--- config.mk ---
export PLATFORM = ihp-sg13g2
export DESIGN_NAME = draw_text_overlay_flat
export DESIGN_NICKNAME = d
export VERILOG_FILES = /design/src/rtl/vga_if.sv /design/src/rtl/draw_text_overlay.sv /design/src/flat_wrapper.sv
export SDC_FILE = /design/constraint.sdc
export NUM_CORES = 1
export LEC_CHECK = 0
export BUFFER_PORTS_ARGS = -buffer_cell sg13g2_buf_2
export CAP_MARGIN = 25
export CORE_UTILIZATION = 56
export CTS_BUF_LIST = sg13g2_buf_16
export DETAILED_ROUTE_END_ITERATION = 16
export HOLD_SLACK_MARGIN = 0.02
export PLACE_DENSITY = 0.86
export SLEW_MARGIN = 15
export SYNTH_ARGS = -nofsm -noshare
export SYNTH_HDL_FRONTEND = slang
export SYNTH_SLANG_ARGS = --single-unit
--- constraint.sdc ---
create_clock -name clk -period 1.57 [get_ports clk]
set_input_delay 0.2355 -clock clk [delete_from_list [all_inputs] [get_ports clk]]
set_output_delay 0.2355 -clock clk [all_outputs]
set_load 0.01 [all_outputs]
--- src/rtl/vga_if.sv ---
// VGA pixel stream bundle: timing counters, syncs, blanks and 12-bit colour.
interface vga_if;
    logic [10:0] hcount;
    logic [10:0] vcount;
    logic        hsync;
    logic        vsync;
    logic        hblnk;
    logic        vblnk;
    logic [11:0] rgb;

    modport in  (input  hcount, vcount, hsync, vsync, hblnk, vblnk, rgb);
    modport out (output hcount, vcount, hsync, vsync, hblnk, vblnk, rgb);
endinterface

--- src/rtl/draw_text_overlay.sv ---
// Text-window overlay: maps each pixel to a character cell and glyph line, drives the font ROM
// address, delays all timing by ROM_LAT + 2 cycles and paints glyph pixels over the video.
module draw_text_overlay #(
    parameter int unsigned X0           = 0,
    parameter int unsigned Y0           = 0,
    parameter int unsigned COLUMNS      = 16,
    parameter int unsigned ROWS         = 16,
    parameter int unsigned CWIDTH       = 8,
    parameter int unsigned CHEIGHT      = 16,
    parameter int unsigned SCALE_LOG2   = 0,
    parameter int unsigned ROM_LAT      = 1,
    parameter logic [11:0] FG_COLOR     = 12'hfff,
    parameter logic [11:0] BG_COLOR     = 12'h000,
    parameter bit          TRANSPARENT  = 1'b0,
    parameter int unsigned BLINK_FRAMES = 30
) (
    input  logic                                    clk,
    input  logic                                    rst_n,
    input  logic                                    enable,
    input  logic                                    blink_en,
    input  logic [CWIDTH-1:0]                       char_pixel,
    output logic [$clog2(COLUMNS)+$clog2(ROWS)-1:0] char_xy,
    output logic [$clog2(CHEIGHT)-1:0]              char_line,
    vga_if.in                                       in,
    vga_if.out                                      out
);

    localparam int unsigned ColW  = $clog2(COLUMNS);
    localparam int unsigned RowW  = $clog2(ROWS);
    localparam int unsigned LineW = $clog2(CHEIGHT);
    localparam int unsigned CwLog = $clog2(CWIDTH);
    localparam int unsigned BitW  = (CWIDTH > 1) ? CwLog : 1;
    localparam int unsigned WinW  = COLUMNS * CWIDTH * (1 << SCALE_LOG2);
    localparam int unsigned WinH  = ROWS * CHEIGHT * (1 << SCALE_LOG2);
    localparam int unsigned CntW  = (BLINK_FRAMES > 1) ? $clog2(BLINK_FRAMES) : 1;

    localparam logic [10:0]     X0W     = 11'(X0);
    localparam logic [10:0]     Y0W     = 11'(Y0);
    localparam logic [11:0]     XEnd    = 12'(X0 + WinW);
    localparam logic [11:0]     YEnd    = 12'(Y0 + WinH);
    localparam logic [10:0]     CwMask  = 11'(CWIDTH - 1);
    localparam logic [CntW-1:0] CntLast = CntW'(BLINK_FRAMES - 1);

    typedef struct packed {
        logic [10:0] hcount;
        logic [10:0] vcount;
        logic        hsync;
        logic        vsync;
        logic        hblnk;
        logic        vblnk;
        logic [11:0] rgb;
    } vga_t;

    // Per-pixel payload carried alongside the ROM access.
    typedef struct packed {
        vga_t            v;
        logic            act;    // inside window and overlay enabled
        logic            blank;  // glyph suppressed by blink phase
        logic [BitW-1:0] bi;     // glyph bit to pick from char_pixel
    } pix_t;

    pix_t pipe_d [ROM_LAT+1];
    pix_t pipe_q [ROM_LAT+1];
    vga_t out_d, out_q;

    logic [ColW+RowW-1:0] xy_d, xy_q;
    logic [LineW-1:0]     line_d, line_q;
    logic [CntW-1:0]      cnt_d, cnt_q;
    logic                 phase_d, phase_q;
    logic                 vsync_prev_q;

    logic [10:0] dx, dy, fx, fy;
    logic        active;
    logic        glyph;

    // Stage 0: window test, cell address and bit index; then the ROM-latency delay line.
    always_comb begin
        dx     = in.hcount - X0W;
        dy     = in.vcount - Y0W;
        fx     = dx >> SCALE_LOG2;
        fy     = dy >> SCALE_LOG2;
        active = (in.hcount >= X0W) && ({1'b0, in.hcount} < XEnd) &&
                 (in.vcount >= Y0W) && ({1'b0, in.vcount} < YEnd);
        xy_d   = xy_q;
        line_d = line_q;
        if (active) begin
            xy_d   = {ColW'(fx >> CwLog), RowW'(fy >> LineW)};
            line_d = LineW'(fy);
        end
        pipe_d[0].v.hcount = in.hcount;
        pipe_d[0].v.vcount = in.vcount;
        pipe_d[0].v.hsync  = in.hsync;
        pipe_d[0].v.vsync  = in.vsync;
        pipe_d[0].v.hblnk  = in.hblnk;
        pipe_d[0].v.vblnk  = in.vblnk;
        pipe_d[0].v.rgb    = in.rgb;
        pipe_d[0].act      = active & enable;
        pipe_d[0].blank    = blink_en & phase_q;
        pipe_d[0].bi       = BitW'(CwMask - (fx & CwMask));
        for (int k = 1; k <= ROM_LAT; k++) begin
            pipe_d[k] = pipe_q[k-1];
        end
    end

    // Frame counter on registered vsync rising edge; blink phase toggles at wrap.
    always_comb begin
        cnt_d   = cnt_q;
        phase_d = phase_q;
        if (in.vsync && !vsync_prev_q) begin
            if (cnt_q == CntLast) begin
                cnt_d   = '0;
                phase_d = ~phase_q;
            end else begin
                cnt_d = cnt_q + 1'b1;
            end
        end
    end

    // Output stage: char_pixel is aligned with the last delay-line entry.
    always_comb begin
        out_d = pipe_q[ROM_LAT].v;
        glyph = char_pixel[pipe_q[ROM_LAT].bi] & ~pipe_q[ROM_LAT].blank;
        if (pipe_q[ROM_LAT].act) begin
            if (glyph) begin
                out_d.rgb = FG_COLOR;
            end else if (!TRANSPARENT) begin
                out_d.rgb = BG_COLOR;
            end
        end
    end

    // State registers; reset discards every in-flight pixel.
    always_ff @(posedge clk or negedge rst_n) begin
        if (!rst_n) begin
            for (int k = 0; k <= ROM_LAT; k++) begin
                pipe_q[k] <= '0;
            end
            out_q        <= '0;
            xy_q         <= '0;
            line_q       <= '0;
            cnt_q        <= '0;
            phase_q      <= 1'b0;
            vsync_prev_q <= 1'b0;
        end else begin
            for (int k = 0; k <= ROM_LAT; k++) begin
                pipe_q[k] <= pipe_d[k];
            end
            out_q        <= out_d;
            xy_q         <= xy_d;
            line_q       <= line_d;
            cnt_q        <= cnt_d;
            phase_q      <= phase_d;
            vsync_prev_q <= in.vsync;
        end
    end

    assign char_xy    = xy_q;
    assign char_line  = line_q;
    assign out.hcount = out_q.hcount;
    assign out.vcount = out_q.vcount;
    assign out.hsync  = out_q.hsync;
    assign out.vsync  = out_q.vsync;
    assign out.hblnk  = out_q.hblnk;
    assign out.vblnk  = out_q.vblnk;
    assign out.rgb    = out_q.rgb;

endmodule

--- src/flat_wrapper.sv ---
// flat-port wrapper written by rule: the top's interface ports become plain ports
module draw_text_overlay_flat 
#(
    parameter int unsigned X0           = 0,
    parameter int unsigned Y0           = 0,
    parameter int unsigned COLUMNS      = 16,
    parameter int unsigned ROWS         = 16,
    parameter int unsigned CWIDTH       = 8,
    parameter int unsigned CHEIGHT      = 16,
    parameter int unsigned SCALE_LOG2   = 0,
    parameter int unsigned ROM_LAT      = 1,
    parameter logic [11:0] FG_COLOR     = 12'hfff,
    parameter logic [11:0] BG_COLOR     = 12'h000,
    parameter bit          TRANSPARENT  = 1'b0,
    parameter int unsigned BLINK_FRAMES = 30
)
  (clk, rst_n, enable, blink_en, char_pixel, char_xy, char_line, in_hcount, in_vcount, in_hsync, in_vsync, in_hblnk, in_vblnk, in_rgb, out_hcount, out_vcount, out_hsync, out_vsync, out_hblnk, out_vblnk, out_rgb);
  vga_if in_i ();
  vga_if out_i ();
  input  logic clk;
  input  logic rst_n;
  input  logic enable;
  input  logic blink_en;
  input  logic [CWIDTH-1:0] char_pixel;
  output logic [$clog2(COLUMNS)+$clog2(ROWS)-1:0] char_xy;
  output logic [$clog2(CHEIGHT)-1:0] char_line;
  input wire logic [$bits(in_i.hcount)-1:0] in_hcount;
  input wire logic [$bits(in_i.vcount)-1:0] in_vcount;
  input wire logic [$bits(in_i.hsync)-1:0] in_hsync;
  input wire logic [$bits(in_i.vsync)-1:0] in_vsync;
  input wire logic [$bits(in_i.hblnk)-1:0] in_hblnk;
  input wire logic [$bits(in_i.vblnk)-1:0] in_vblnk;
  input wire logic [$bits(in_i.rgb)-1:0] in_rgb;
  output wire logic [$bits(out_i.hcount)-1:0] out_hcount;
  output wire logic [$bits(out_i.vcount)-1:0] out_vcount;
  output wire logic [$bits(out_i.hsync)-1:0] out_hsync;
  output wire logic [$bits(out_i.vsync)-1:0] out_vsync;
  output wire logic [$bits(out_i.hblnk)-1:0] out_hblnk;
  output wire logic [$bits(out_i.vblnk)-1:0] out_vblnk;
  output wire logic [$bits(out_i.rgb)-1:0] out_rgb;
  assign in_i.hcount = in_hcount;
  assign in_i.vcount = in_vcount;
  assign in_i.hsync = in_hsync;
  assign in_i.vsync = in_vsync;
  assign in_i.hblnk = in_hblnk;
  assign in_i.vblnk = in_vblnk;
  assign in_i.rgb = in_rgb;
  assign out_hcount = out_i.hcount;
  assign out_vcount = out_i.vcount;
  assign out_hsync = out_i.hsync;
  assign out_vsync = out_i.vsync;
  assign out_hblnk = out_i.hblnk;
  assign out_vblnk = out_i.vblnk;
  assign out_rgb = out_i.rgb;
  draw_text_overlay #(.X0(X0), .Y0(Y0), .COLUMNS(COLUMNS), .ROWS(ROWS), .CWIDTH(CWIDTH), .CHEIGHT(CHEIGHT), .SCALE_LOG2(SCALE_LOG2), .ROM_LAT(ROM_LAT), .FG_COLOR(FG_COLOR), .BG_COLOR(BG_COLOR), .TRANSPARENT(TRANSPARENT), .BLINK_FRAMES(BLINK_FRAMES)) u_core (.clk(clk), .rst_n(rst_n), .enable(enable), .blink_en(blink_en), .char_pixel(char_pixel), .char_xy(char_xy), .char_line(char_line), .in(in_i), .out(out_i));
endmodule
==> reports/qor.txt, run 1 <==
TNS Setup: 0 ps
# rows: 30
cell family with most CP delay: simple AND/OR/NAND/NOR gates
CP endpoint: u_core.out.rgb[5]$_DFF_PN0_
# DRC: 0
number of global-route vias before repair: 2,406
combinational share of power: 0.027
area of the core: 13,300 um^2
total number of vias: 2,238
crit-path cells: mux4_1 -> nor2b_1 -> or4_1 -> buf_1 -> o21ai_1
switching share of power: 0.151
FMAX: 919 MHz
R2R Setup Slk: 480 ps
sequential power share: 0.449
cts bufs inserted: 49
R2R depth: 5
1st-iter DRT viols: 124
WL/cell: 29.2 um
Ys Warns: 1
Crit path depth: 5
die area: 23,400 um^2
critical path type: reg -> reg
Initial Util: 0.585
VDD IR max: 0.0123 V
RR Endpoint: u_core.out.rgb[5]$_DFF_PN0_
Max stage delay on crit path: 260 ps
Final setup viols: 0
DRT Pass-1 Iters: 4
Max transition margin: 0.904
FF+latch count, synth: 142
post-DP HPWL: 7520 um
Worst Path Required: 1710 ps
critical path arrival: 1230 ps
minimum clock period: 1090 ps
failing checks: fanout limit
latest clock arrival within the worst-skew pair: 280 ps
worst-path maximum fanout: 8
crit end category: flip-flop
largest net degree at the start of global routing: 17
Worst Path Buf+Inv: 1
Hold/Removal Path Class: in -> reg
I/O Buffers: 99
global-route usage over all layers: 0.0725
global route total overflow: 0
max-fanout violation count: 1
P_sw: 1740 uW
drt total wl: 11,900 um
Area Growth Syn to Fin: 43.6%
synthesized area: 7800 um^2
Nets: 446
Power Total: 11,500 uW
CTS max path bufs: 3
Crit-path slowest cell: or4_1
P_int: 9770 uW
total I/O pin count: 100
global-route wire length before repair: 18,300 um
Antenna Cells: 0
# Max-Cap Violations: 0
unrepaired setup endpoints after global routing: false
Worst-Margin Slew: 242 ps
most frequent cells in the layout: 142 x dfrbpq_1, 100 x buf_2, 49 x buf_16, 32 x inv_1, 27 x buf_1
# Taps: 0
Root Buffer: buf_16
htree depth: 5
sequential area share after synthesis: 0.892
ANT nets after route: 0
Slew Viols, Final: 0
final hold vios: 0
commonest non-fill, non-tap cell in the layout: dfrbpq_1
syn avg cell area: 35.6 um^2
CTS Sinks: 142
GP Congestion: 0.511
share of layout cells above drive strength 1: 0.368
initial antenna violation count: 0
share of the synthesized area in the top cell type: 0.892
postcts setup bufs: 0
die height: 153 um
top area cells in the synthesized netlist: dfrbpq_1 89%, mux2_1 3.5%, o21ai_1 1.7%
Tcrit/Tclk final: 0.693
clk slew on worst S/H paths: 20 ps
leading area contributor after synthesis: dfrbpq_1
Leak: 0.271 uW
Synth cell types: 23
Post-Syn Nets: 269
RR Startpoint: u_core.pipe_q[0]$_DFF_PN0_
Startpoint Class: flip-flop
status: finished with violations
Worst Clk Skew: 5.10 ps
clock tree from TritonCTS: built
crit path from: u_core.pipe_q[0]$_DFF_PN0_
PD cells: 1030 nW/um^2
Via density: 5.49
Hold Crit Depth: 1
clock power share: 0.524
die span in x: 153 um
post-synthesis cell count: 219
synth_stat cells, drive strengths merged:
| cell | count |
|---|---|
| a21o | 2 |
| a21oi | 1 |
| and2 | 1 |
| and3 | 2 |
| buf | 3 |
| dfrbpq | 142 |
| inv | 18 |
| mux2 | 15 |
| mux4 | 1 |
| nand2 | 2 |
| nand2b | 2 |
| nand3b | 1 |
| nand4 | 1 |
| nor2 | 2 |
| nor2b | 1 |
| nor3 | 4 |
| nor4 | 2 |
| o21ai | 15 |
| or2 | 1 |
| or4 | 1 |
| xnor2 | 2 |
power groups by stage:
stage	registers [uW]	logic, uW	clock network, uW
final	5170	309	6040
after global routing	5180	343	6250
after CTS	5170	312	6080
after detailed placement	5190	294	0
after global placement	5180	282	0
after floorplan	5190	88.9	0
layout make-up:
class	count	area, um^2
inverter	18	98.0
timing repair buffer	129	1140
clock inverter	14	76.2
multi-input combinational	56	709
clock buffer	49	2220
sequential	142	6960
fill	346	2140
layer usage:
layer / vias to the layer above / wire length, um / global-route usage
Metal4: 0 / 84 / 0
Metal3: 16 / 4200 / 0.0885
Metal5: - / 0 / 0
Metal1: 1208 / - / -
Metal2: 1014 / 7630 / 0.218
what timing repair did:
action,CTS,global route
hold buffers,0,2
resized for setup,0,0
endpoints found under the hold margin,0,2
setup endpoints to repair,0,0
sequential cells by signal, indices dropped and copies added, names as in the netlist, 4 cells and up:
signal	cells
u_core.cnt_q	5
u_core.out.rgb	12
u_core.out.vcount	11
u_core.pipe_q	17
u_core.pipe_d	42
u_core.char_xy	8
u_core.out.hcount	11
u_core.char_line	4
u_core.out_d	26
cells by family (layout without fill, tap and decap cells):
logic type,Yosys count,count (layout),synth area share
buf+inv,21,210,0.0172
simple gates,20,20,0.0256
xor+xnor,2,2,0.00372
flops,142,142,0.892
compound gates,18,18,0.0219
mux,16,16,0.0398
metrics by stage:
stage               hold slack (ps)  setup slack, ps  utilization  cells  cell area, um^2
floorplan                       184              658            -    219             7800
global placement                184              401        0.665    343             8870
detailed placement              184              354        0.665    343             8870
CTS                            27.8              471        0.837    406            11200
global route                   20.4              391        0.840    408            11200
finish                         45.1              482        0.840    408            11200
how the worst min path moves through the flow:
stage | start | end | slack, ps
6_report | in_rgb[5] | u_core.pipe_d[10]$_DFF_PN0_ | 50
2_1_floorplan | u_core.out_d[13]$_DFF_PN0_ | u_core.out.hblnk$_DFF_PN0_ | 180
3_5_place_dp | u_core.out_d[13]$_DFF_PN0_ | u_core.out.hblnk$_DFF_PN0_ | 180
4_1_cts | in_hsync | u_core.pipe_d[20]$_DFF_PN0_ | 30
3_3_place_gp | u_core.pipe_d[35]$_DFF_PN0_ | u_core.out_d[30]$_DFF_PN0_ | 180
5_1_grt | in_hblnk | u_core.pipe_d[18]$_DFF_PN0_ | 20
(Power assumes the default switching activity.)
==> run 2: changes to the inputs <==
- CORE_UTILIZATION: 56 -> 47
- PLACE_DENSITY: 0.86 -> 0.77
- clock period: 1.57 -> 0.9 ns (I/O delays scaled with it)
==> reports/qor.txt, run 2 (synthesis gave the netlist of run 1 again) <==
Final setup viols: 12 (was 0)
Worst-Margin Slew: 245 ps (was 242 ps)
GP Congestion: 0.507 (was 0.511)
htree depth: 5 (unchanged)
Worst Path Required: 1040 ps (was 1710 ps)
Max stage delay on crit path: 250 ps (was 260 ps)
die area: 26,800 um^2 (was 23,400 um^2)
largest net degree at the start of global routing: 17 (unchanged)
latest clock arrival within the worst-skew pair: 280 ps (about the same)
Metal2 wire length: 7630 um (about the same)
placed insts: 353 (was 343)
Nets: 494 (was 446)
status: finished with violations (unchanged)
I/O Buffers: 99 (unchanged)
Max transition margin: 0.902 (was 0.904)
Initial Util: 0.488 (was 0.585)
# rows: 33 (was 30)
ANT nets after route: 0 (unchanged)
crit-path cells: mux4_1 -> nor2b_1 -> or4_1 -> buf_8 -> o21ai_1 (was mux4_1 -> nor2b_1 -> or4_1 -> buf_1 -> o21ai_1)
unrepaired setup endpoints after global routing: true (was false)
setup ws final: -54.8 ps (was 482 ps)
TNS Setup: -505 ps (was 0 ps)
PD cells: 1690 nW/um^2 (was 1030 nW/um^2)
Worst Clk Skew: 7.83 ps (was 5.10 ps)
area of the core: 16,000 um^2 (was 13,300 um^2)
VDD IR max: 0.0125 V (was 0.0123 V)
Startpoint Class: flip-flop (unchanged)
CTS max path bufs: 3 (unchanged)
DR WL Metal4: 37 um (was 84 um)
Via density: 5.23 (was 5.49)
Hold/Removal Path Class: in -> reg (unchanged)
global route total overflow: 0 (unchanged)
# Max-Cap Violations: 0 (unchanged)
clk slew on worst S/H paths: 20 ps (about the same)
1st-iter DRT viols: 112 (was 124)
critical path type: reg -> reg (unchanged)
Slew Viols, Final: 0 (unchanged)
CTS Sinks: 142 (unchanged)
final hold vios: 0 (unchanged)
crit end category: flip-flop (unchanged)
cts bufs inserted: 49 (unchanged)
Leak: 0.399 uW (was 0.271 uW)
final core occ: 0.750 (was 0.840)
flip-flop count of the largest register after layout: 42 (unchanged)
Crit-path slowest cell: or4_1 (unchanged)
share of layout cells above drive strength 1: 0.364 (was 0.368)
total number of vias: 2,386 (was 2,238)
failing checks: fanout limit, setup timing (was fanout limit)
critical path arrival: 1100 ps (was 1230 ps)
global-route wire length before repair: 19,200 um (was 18,300 um)
initial antenna violation count: 0 (unchanged)
most frequent cells in the layout: 141 x dfrbpq_1, 108 x buf_2, 49 x buf_16, 40 x dlygate4sd3_1, 32 x inv_1 (was 142 x dfrbpq_1, 100 x buf_2, 49 x buf_16, 32 x inv_1, 27 x buf_1)
Area Growth Syn to Fin: 53.8% (was 43.6%)
number of global-route vias before repair: 2,650 (was 2,406)
Antenna Cells: 0 (unchanged)
# Taps: 0 (unchanged)
worst-path maximum fanout: 8 (unchanged)
WL/cell: 27.2 um (was 29.2 um)
total I/O pin count: 100 (unchanged)
Root Buffer: buf_16 (unchanged)
DRT Pass-1 Iters: 4 (unchanged)
Tcrit/Tclk final: 1.06 (was 0.693)
max-fanout violation count: 1 (unchanged)
global-route usage over all layers: 0.0656 (was 0.0725)
commonest non-fill, non-tap cell in the layout: dfrbpq_1 (unchanged)
die span in x: 164 um (was 153 um)
FMAX: 1050 MHz (was 919 MHz)
# DRC: 0 (unchanged)
post-DP HPWL: 7920 um (was 7520 um)
die height: 164 um (was 153 um)
minimum clock period: 955 ps (was 1090 ps)
drt total wl: 12,400 um (was 11,900 um)
clock tree from TritonCTS: built (unchanged)
Metal3 wire len: 4760 um (was 4200 um)
non-filler cells in the finished layout: 456 (was 408)
run 2: cell count changes in the layout (fill, tap and decap cells not counted):
cell and delta:
dlygate4sd3_1 +38, buf_2 +8, buf_8 +4, buf_1 -3, buf_4 +1, dfrbpq_1 -1, dfrbpq_2 +1, nor2_1 -1
nor2_2 +1, nor4_1 -1, nor4_2 +1
run 2: cell type report:
class | count | area (um^2)
Clock buffer | 49 | 2220
Clock inverter | 14 | 76.2
Fill cell | 519 | 3990
Inverter | 18 | 98.0
Multi-Input combinational cell | 56 | 724
Sequential cell | 142 | 6960
Timing Repair Buffer | 177 | 1920
run 2: worst max-delay path, delay by kind of cell (launching register included):
kind	cells	cell delay, ps
compound gates	1	50
flops	1	180
mux	1	190
buf+inv	1	110
simple gates	2	290
run 2: metal layers:
metal / track usage / part of all wire
Metal5: 0 / 0
Metal4: 0 / 0.0030
Metal3: 0.0877 / 0.38
Metal2: 0.186 / 0.61
run 2: what timing repair did:
action	4_1_cts	5_1_grt
setup endpoints to repair	11	14
setup buffers	0	1
gates resized for setup	0	5
pin swaps	0	1
hold buffers	40	0
hold endpoints to repair	43	0
run 2: path summary, 6_finish.rpt:
kind	start	to	slack, ps	cells past startpoint
worst max-delay path	u_core.pipe_q[0]$_DFF_PN0_	u_core.out.rgb[1]$_DFF_PN0_	-50	5
worst min-delay path	in_vsync	u_core.cnt_q[0]$_DFFE_PN0P_	80	3
worst max register to register	u_core.pipe_q[0]$_DFF_PN0_	u_core.out.rgb[1]$_DFF_PN0_	-50	5
worst min register to register	u_core.pipe_d[28]$_DFF_PN0_	u_core.out_d[23]$_DFF_PN0_	190	0
max in group asynchronous	rst_n	u_core.out_d[17]$_DFF_PN0_	400	3
min in group asynchronous	rst_n	u_core.out_d[13]$_DFF_PN0_	120	1
run 2: report_power, final:
part	internal (uW)	total [uW]	switching [uW]
clock network	7920	10500	2620
registers	8880	9010	134
logic	367	667	300
run 2: through the flow:
stage | worst slack, ps | instance area (um^2) | power [uW] | hold WS, ps
floorplan | 9.61 | 7800 | 9210 | 167
global placement | -20.1 | 9020 | 9550 | 184
detailed placement | -47.1 | 9020 | 9600 | 184
CTS | -47.7 | 12000 | 20300 | 64.1
global route | -112 | 12000 | 20700 | 78.4
finish | -54.8 | 12000 | 20200 | 75.9
==> run 3: changes to the inputs <==
- REMOVE_ABC_BUFFERS: default -> 1
==> reports/qor.txt, run 3 (synthesis gave the netlist of run 1 again) <==
status: finished with violations (unchanged)
failing checks: fanout limit, setup timing (unchanged)
Nets: 492 (was 494)
number of global-route vias before repair: 2,628 (was 2,650)
CTS max path bufs: 3 (unchanged)
htree depth: 5 (unchanged)
share of layout cells above drive strength 1: 0.372 (was 0.364)
final core occ: 0.750 (about the same)
GR peak layer: Metal2 (unchanged)
Max stage delay on crit path: 230 ps (was 250 ps)
Worst-Margin Slew: 213 ps (was 245 ps)
WL/cell: 27.5 um (was 27.2 um)
die area: 26,800 um^2 (unchanged)
GP Congestion: 0.502 (was 0.507)
Power Total: 20,200 uW (about the same)
max-fanout violation count: 1 (unchanged)
postcts setup bufs: 0 (unchanged)
Max transition margin: 0.915 (was 0.902)
pre-CTS setup slack: -57.8 ps (was -47.1 ps)
1st-iter DRT viols: 119 (was 112)
die span in x: 164 um (unchanged)
CTS Sinks: 142 (unchanged)
clk slew on worst S/H paths: 20 ps (about the same)
Final setup viols: 11 (was 12)
cts bufs inserted: 49 (unchanged)
Tcrit/Tclk final: 1.04 (was 1.06)
VDD IR max: 0.0159 V (was 0.0125 V)
Crit-path slowest cell: or4_1 (unchanged)
unrepaired setup endpoints after global routing: true (unchanged)
Metal2 Use GR: 0.197 (was 0.186)
Initial Util: 0.488 (unchanged)
crit-path cells: mux4_1 -> nor2b_1 -> or4_1 -> buf_4 -> o21ai_1 (was mux4_1 -> nor2b_1 -> or4_1 -> buf_8 -> o21ai_1)
ANT nets after route: 0 (unchanged)
clock tree from TritonCTS: built (unchanged)
Metal3 GRT Util: 0.0803 (was 0.0877)
critical path type: reg -> reg (unchanged)
die height: 164 um (unchanged)
crit end category: flip-flop (unchanged)
critical path arrival: 1080 ps (was 1100 ps)
setup ws final: -37.3 ps (was -54.8 ps)
total number of vias: 2,339 (was 2,386)
most frequent cells in the layout: 140 x dfrbpq_1, 109 x buf_2, 49 x buf_16, 39 x dlygate4sd3_1, 32 x inv_1 (was 141 x dfrbpq_1, 108 x buf_2, 49 x buf_16, 40 x dlygate4sd3_1, 32 x inv_1)
Hold/Removal Path Class: in -> reg (unchanged)
Leak: 0.399 uW (about the same)
placed insts: 352 (was 353)
post-DP HPWL: 7930 um (was 7920 um)
DRT Pass-1 Iters: 4 (unchanged)
FMAX: 1070 MHz (was 1050 MHz)
global route total overflow: 0 (unchanged)
worst-path maximum fanout: 8 (unchanged)
non-filler cells in the finished layout: 454 (was 456)
area of the core: 16,000 um^2 (unchanged)
Worst Path Required: 1040 ps (about the same)
Area Growth Syn to Fin: 53.6% (was 53.8%)
Root Buffer: buf_16 (unchanged)
Antenna Cells: 0 (unchanged)
Area after DPL: 9030 um^2 (was 9020 um^2)
initial antenna violation count: 0 (unchanged)
global-route wire length before repair: 19,300 um (was 19,200 um)
Slew Viols, Final: 0 (unchanged)
I/O Buffers: 99 (unchanged)
# Max-Cap Violations: 0 (unchanged)
Via density: 5.15 (was 5.23)
flip-flop count of the largest register after layout: 42 (unchanged)
# DRC: 0 (unchanged)
global-route usage over all layers: 0.0661 (was 0.0656)
drt total wl: 12,500 um (was 12,400 um)
total I/O pin count: 100 (unchanged)
Startpoint Class: flip-flop (unchanged)
latest clock arrival within the worst-skew pair: 280 ps (about the same)
commonest non-fill, non-tap cell in the layout: dfrbpq_1 (unchanged)
Worst Clk Skew: 6.58 ps (was 7.83 ps)
# Taps: 0 (unchanged)
Metal4 GRT Util: 0 (unchanged)
# rows: 33 (unchanged)
final hold vios: 0 (unchanged)
minimum clock period: 937 ps (was 955 ps)
PD cells: 1690 nW/um^2 (about the same)
largest net degree at the start of global routing: 17 (unchanged)
Final Cell Area: 12,000 um^2 (about the same)
-- run 3: cell count changes in the layout (fill, tap and decap cells not counted), sizes merged --
cell / previous run / this run
dlygate4sd3: 40 / 39
buf: 186 / 185
-- run 3: final timing paths --
check | depth (start not counted) | start | end | slack (ps)
worst min-delay path | 2 | enable | u_core.pipe_d[4]$_DFF_PN0_ | 30
min in group asynchronous | 2 | rst_n | u_core.pipe_d[32]$_DFF_PN0_ | 220
worst max register to register | 5 | u_core.pipe_q[0]$_DFF_PN0_ | u_core.out.rgb[2]$_DFF_PN0_ | -40
max in group asynchronous | 4 | rst_n | u_core.out.vcount[10]$_DFF_PN0_ | 310
worst min register to register | 0 | u_core.pipe_d[13]$_DFF_PN0_ | u_core.pipe_q[13]$_DFF_PN0_ | 190
worst max-delay path | 5 | u_core.pipe_q[0]$_DFF_PN0_ | u_core.out.rgb[2]$_DFF_PN0_ | -40
-- run 3: routing by layer --
layer / vias up / routed length, um
Metal5: - / 0
Metal4: 0 / 18
Metal3: 4 / 4170
Metal2: 1031 / 8290
Metal1: 1304 / -
-- run 3: timing repair --
action,4_1_cts,5_1_grt
hold endpoints to repair,42,0
resized for setup,2,2
setup endpoints to repair,12,12
pin swaps,0,1
hold buffers,39,0
-- run 3: power by group --
| group | total, uW | switching, uW | internal, uW |
|---|---|---|---|
| logic | 657 | 292 | 365 |
| registers | 9010 | 136 | 8880 |
| clock network | 10500 | 2630 | 7920 |
| total | 20200 | 3050 | 17200 |
-- run 3: per-stage QoR --
stage / setup TNS [ps] / hold WS (ps)
global route: -757 / 32.8
detailed placement: -527 / 184
global placement: -141 / 184
finish: -182 / 33.6
floorplan: -24.5 / 167
CTS: -300 / 28.3
-- run 3: cell type report --
cell class                      count  area [um^2]
Clock buffer                       49         2220
Sequential cell                   142         6960
Timing Repair Buffer              175         1910
Inverter                           18         98.0
Fill cell                         536         4000
Clock inverter                     14         76.2
Multi-Input combinational cell     56          717
-- run 3: critical path: cells and delay by family, from the launching register on --
kind                   cells  cell delay (ps)
muxes                      1              200
DFF                        1              180
AOI/OAI and AO/OA          1               50
buffers and inverters      1              110
and+or+nand+nor            2              260
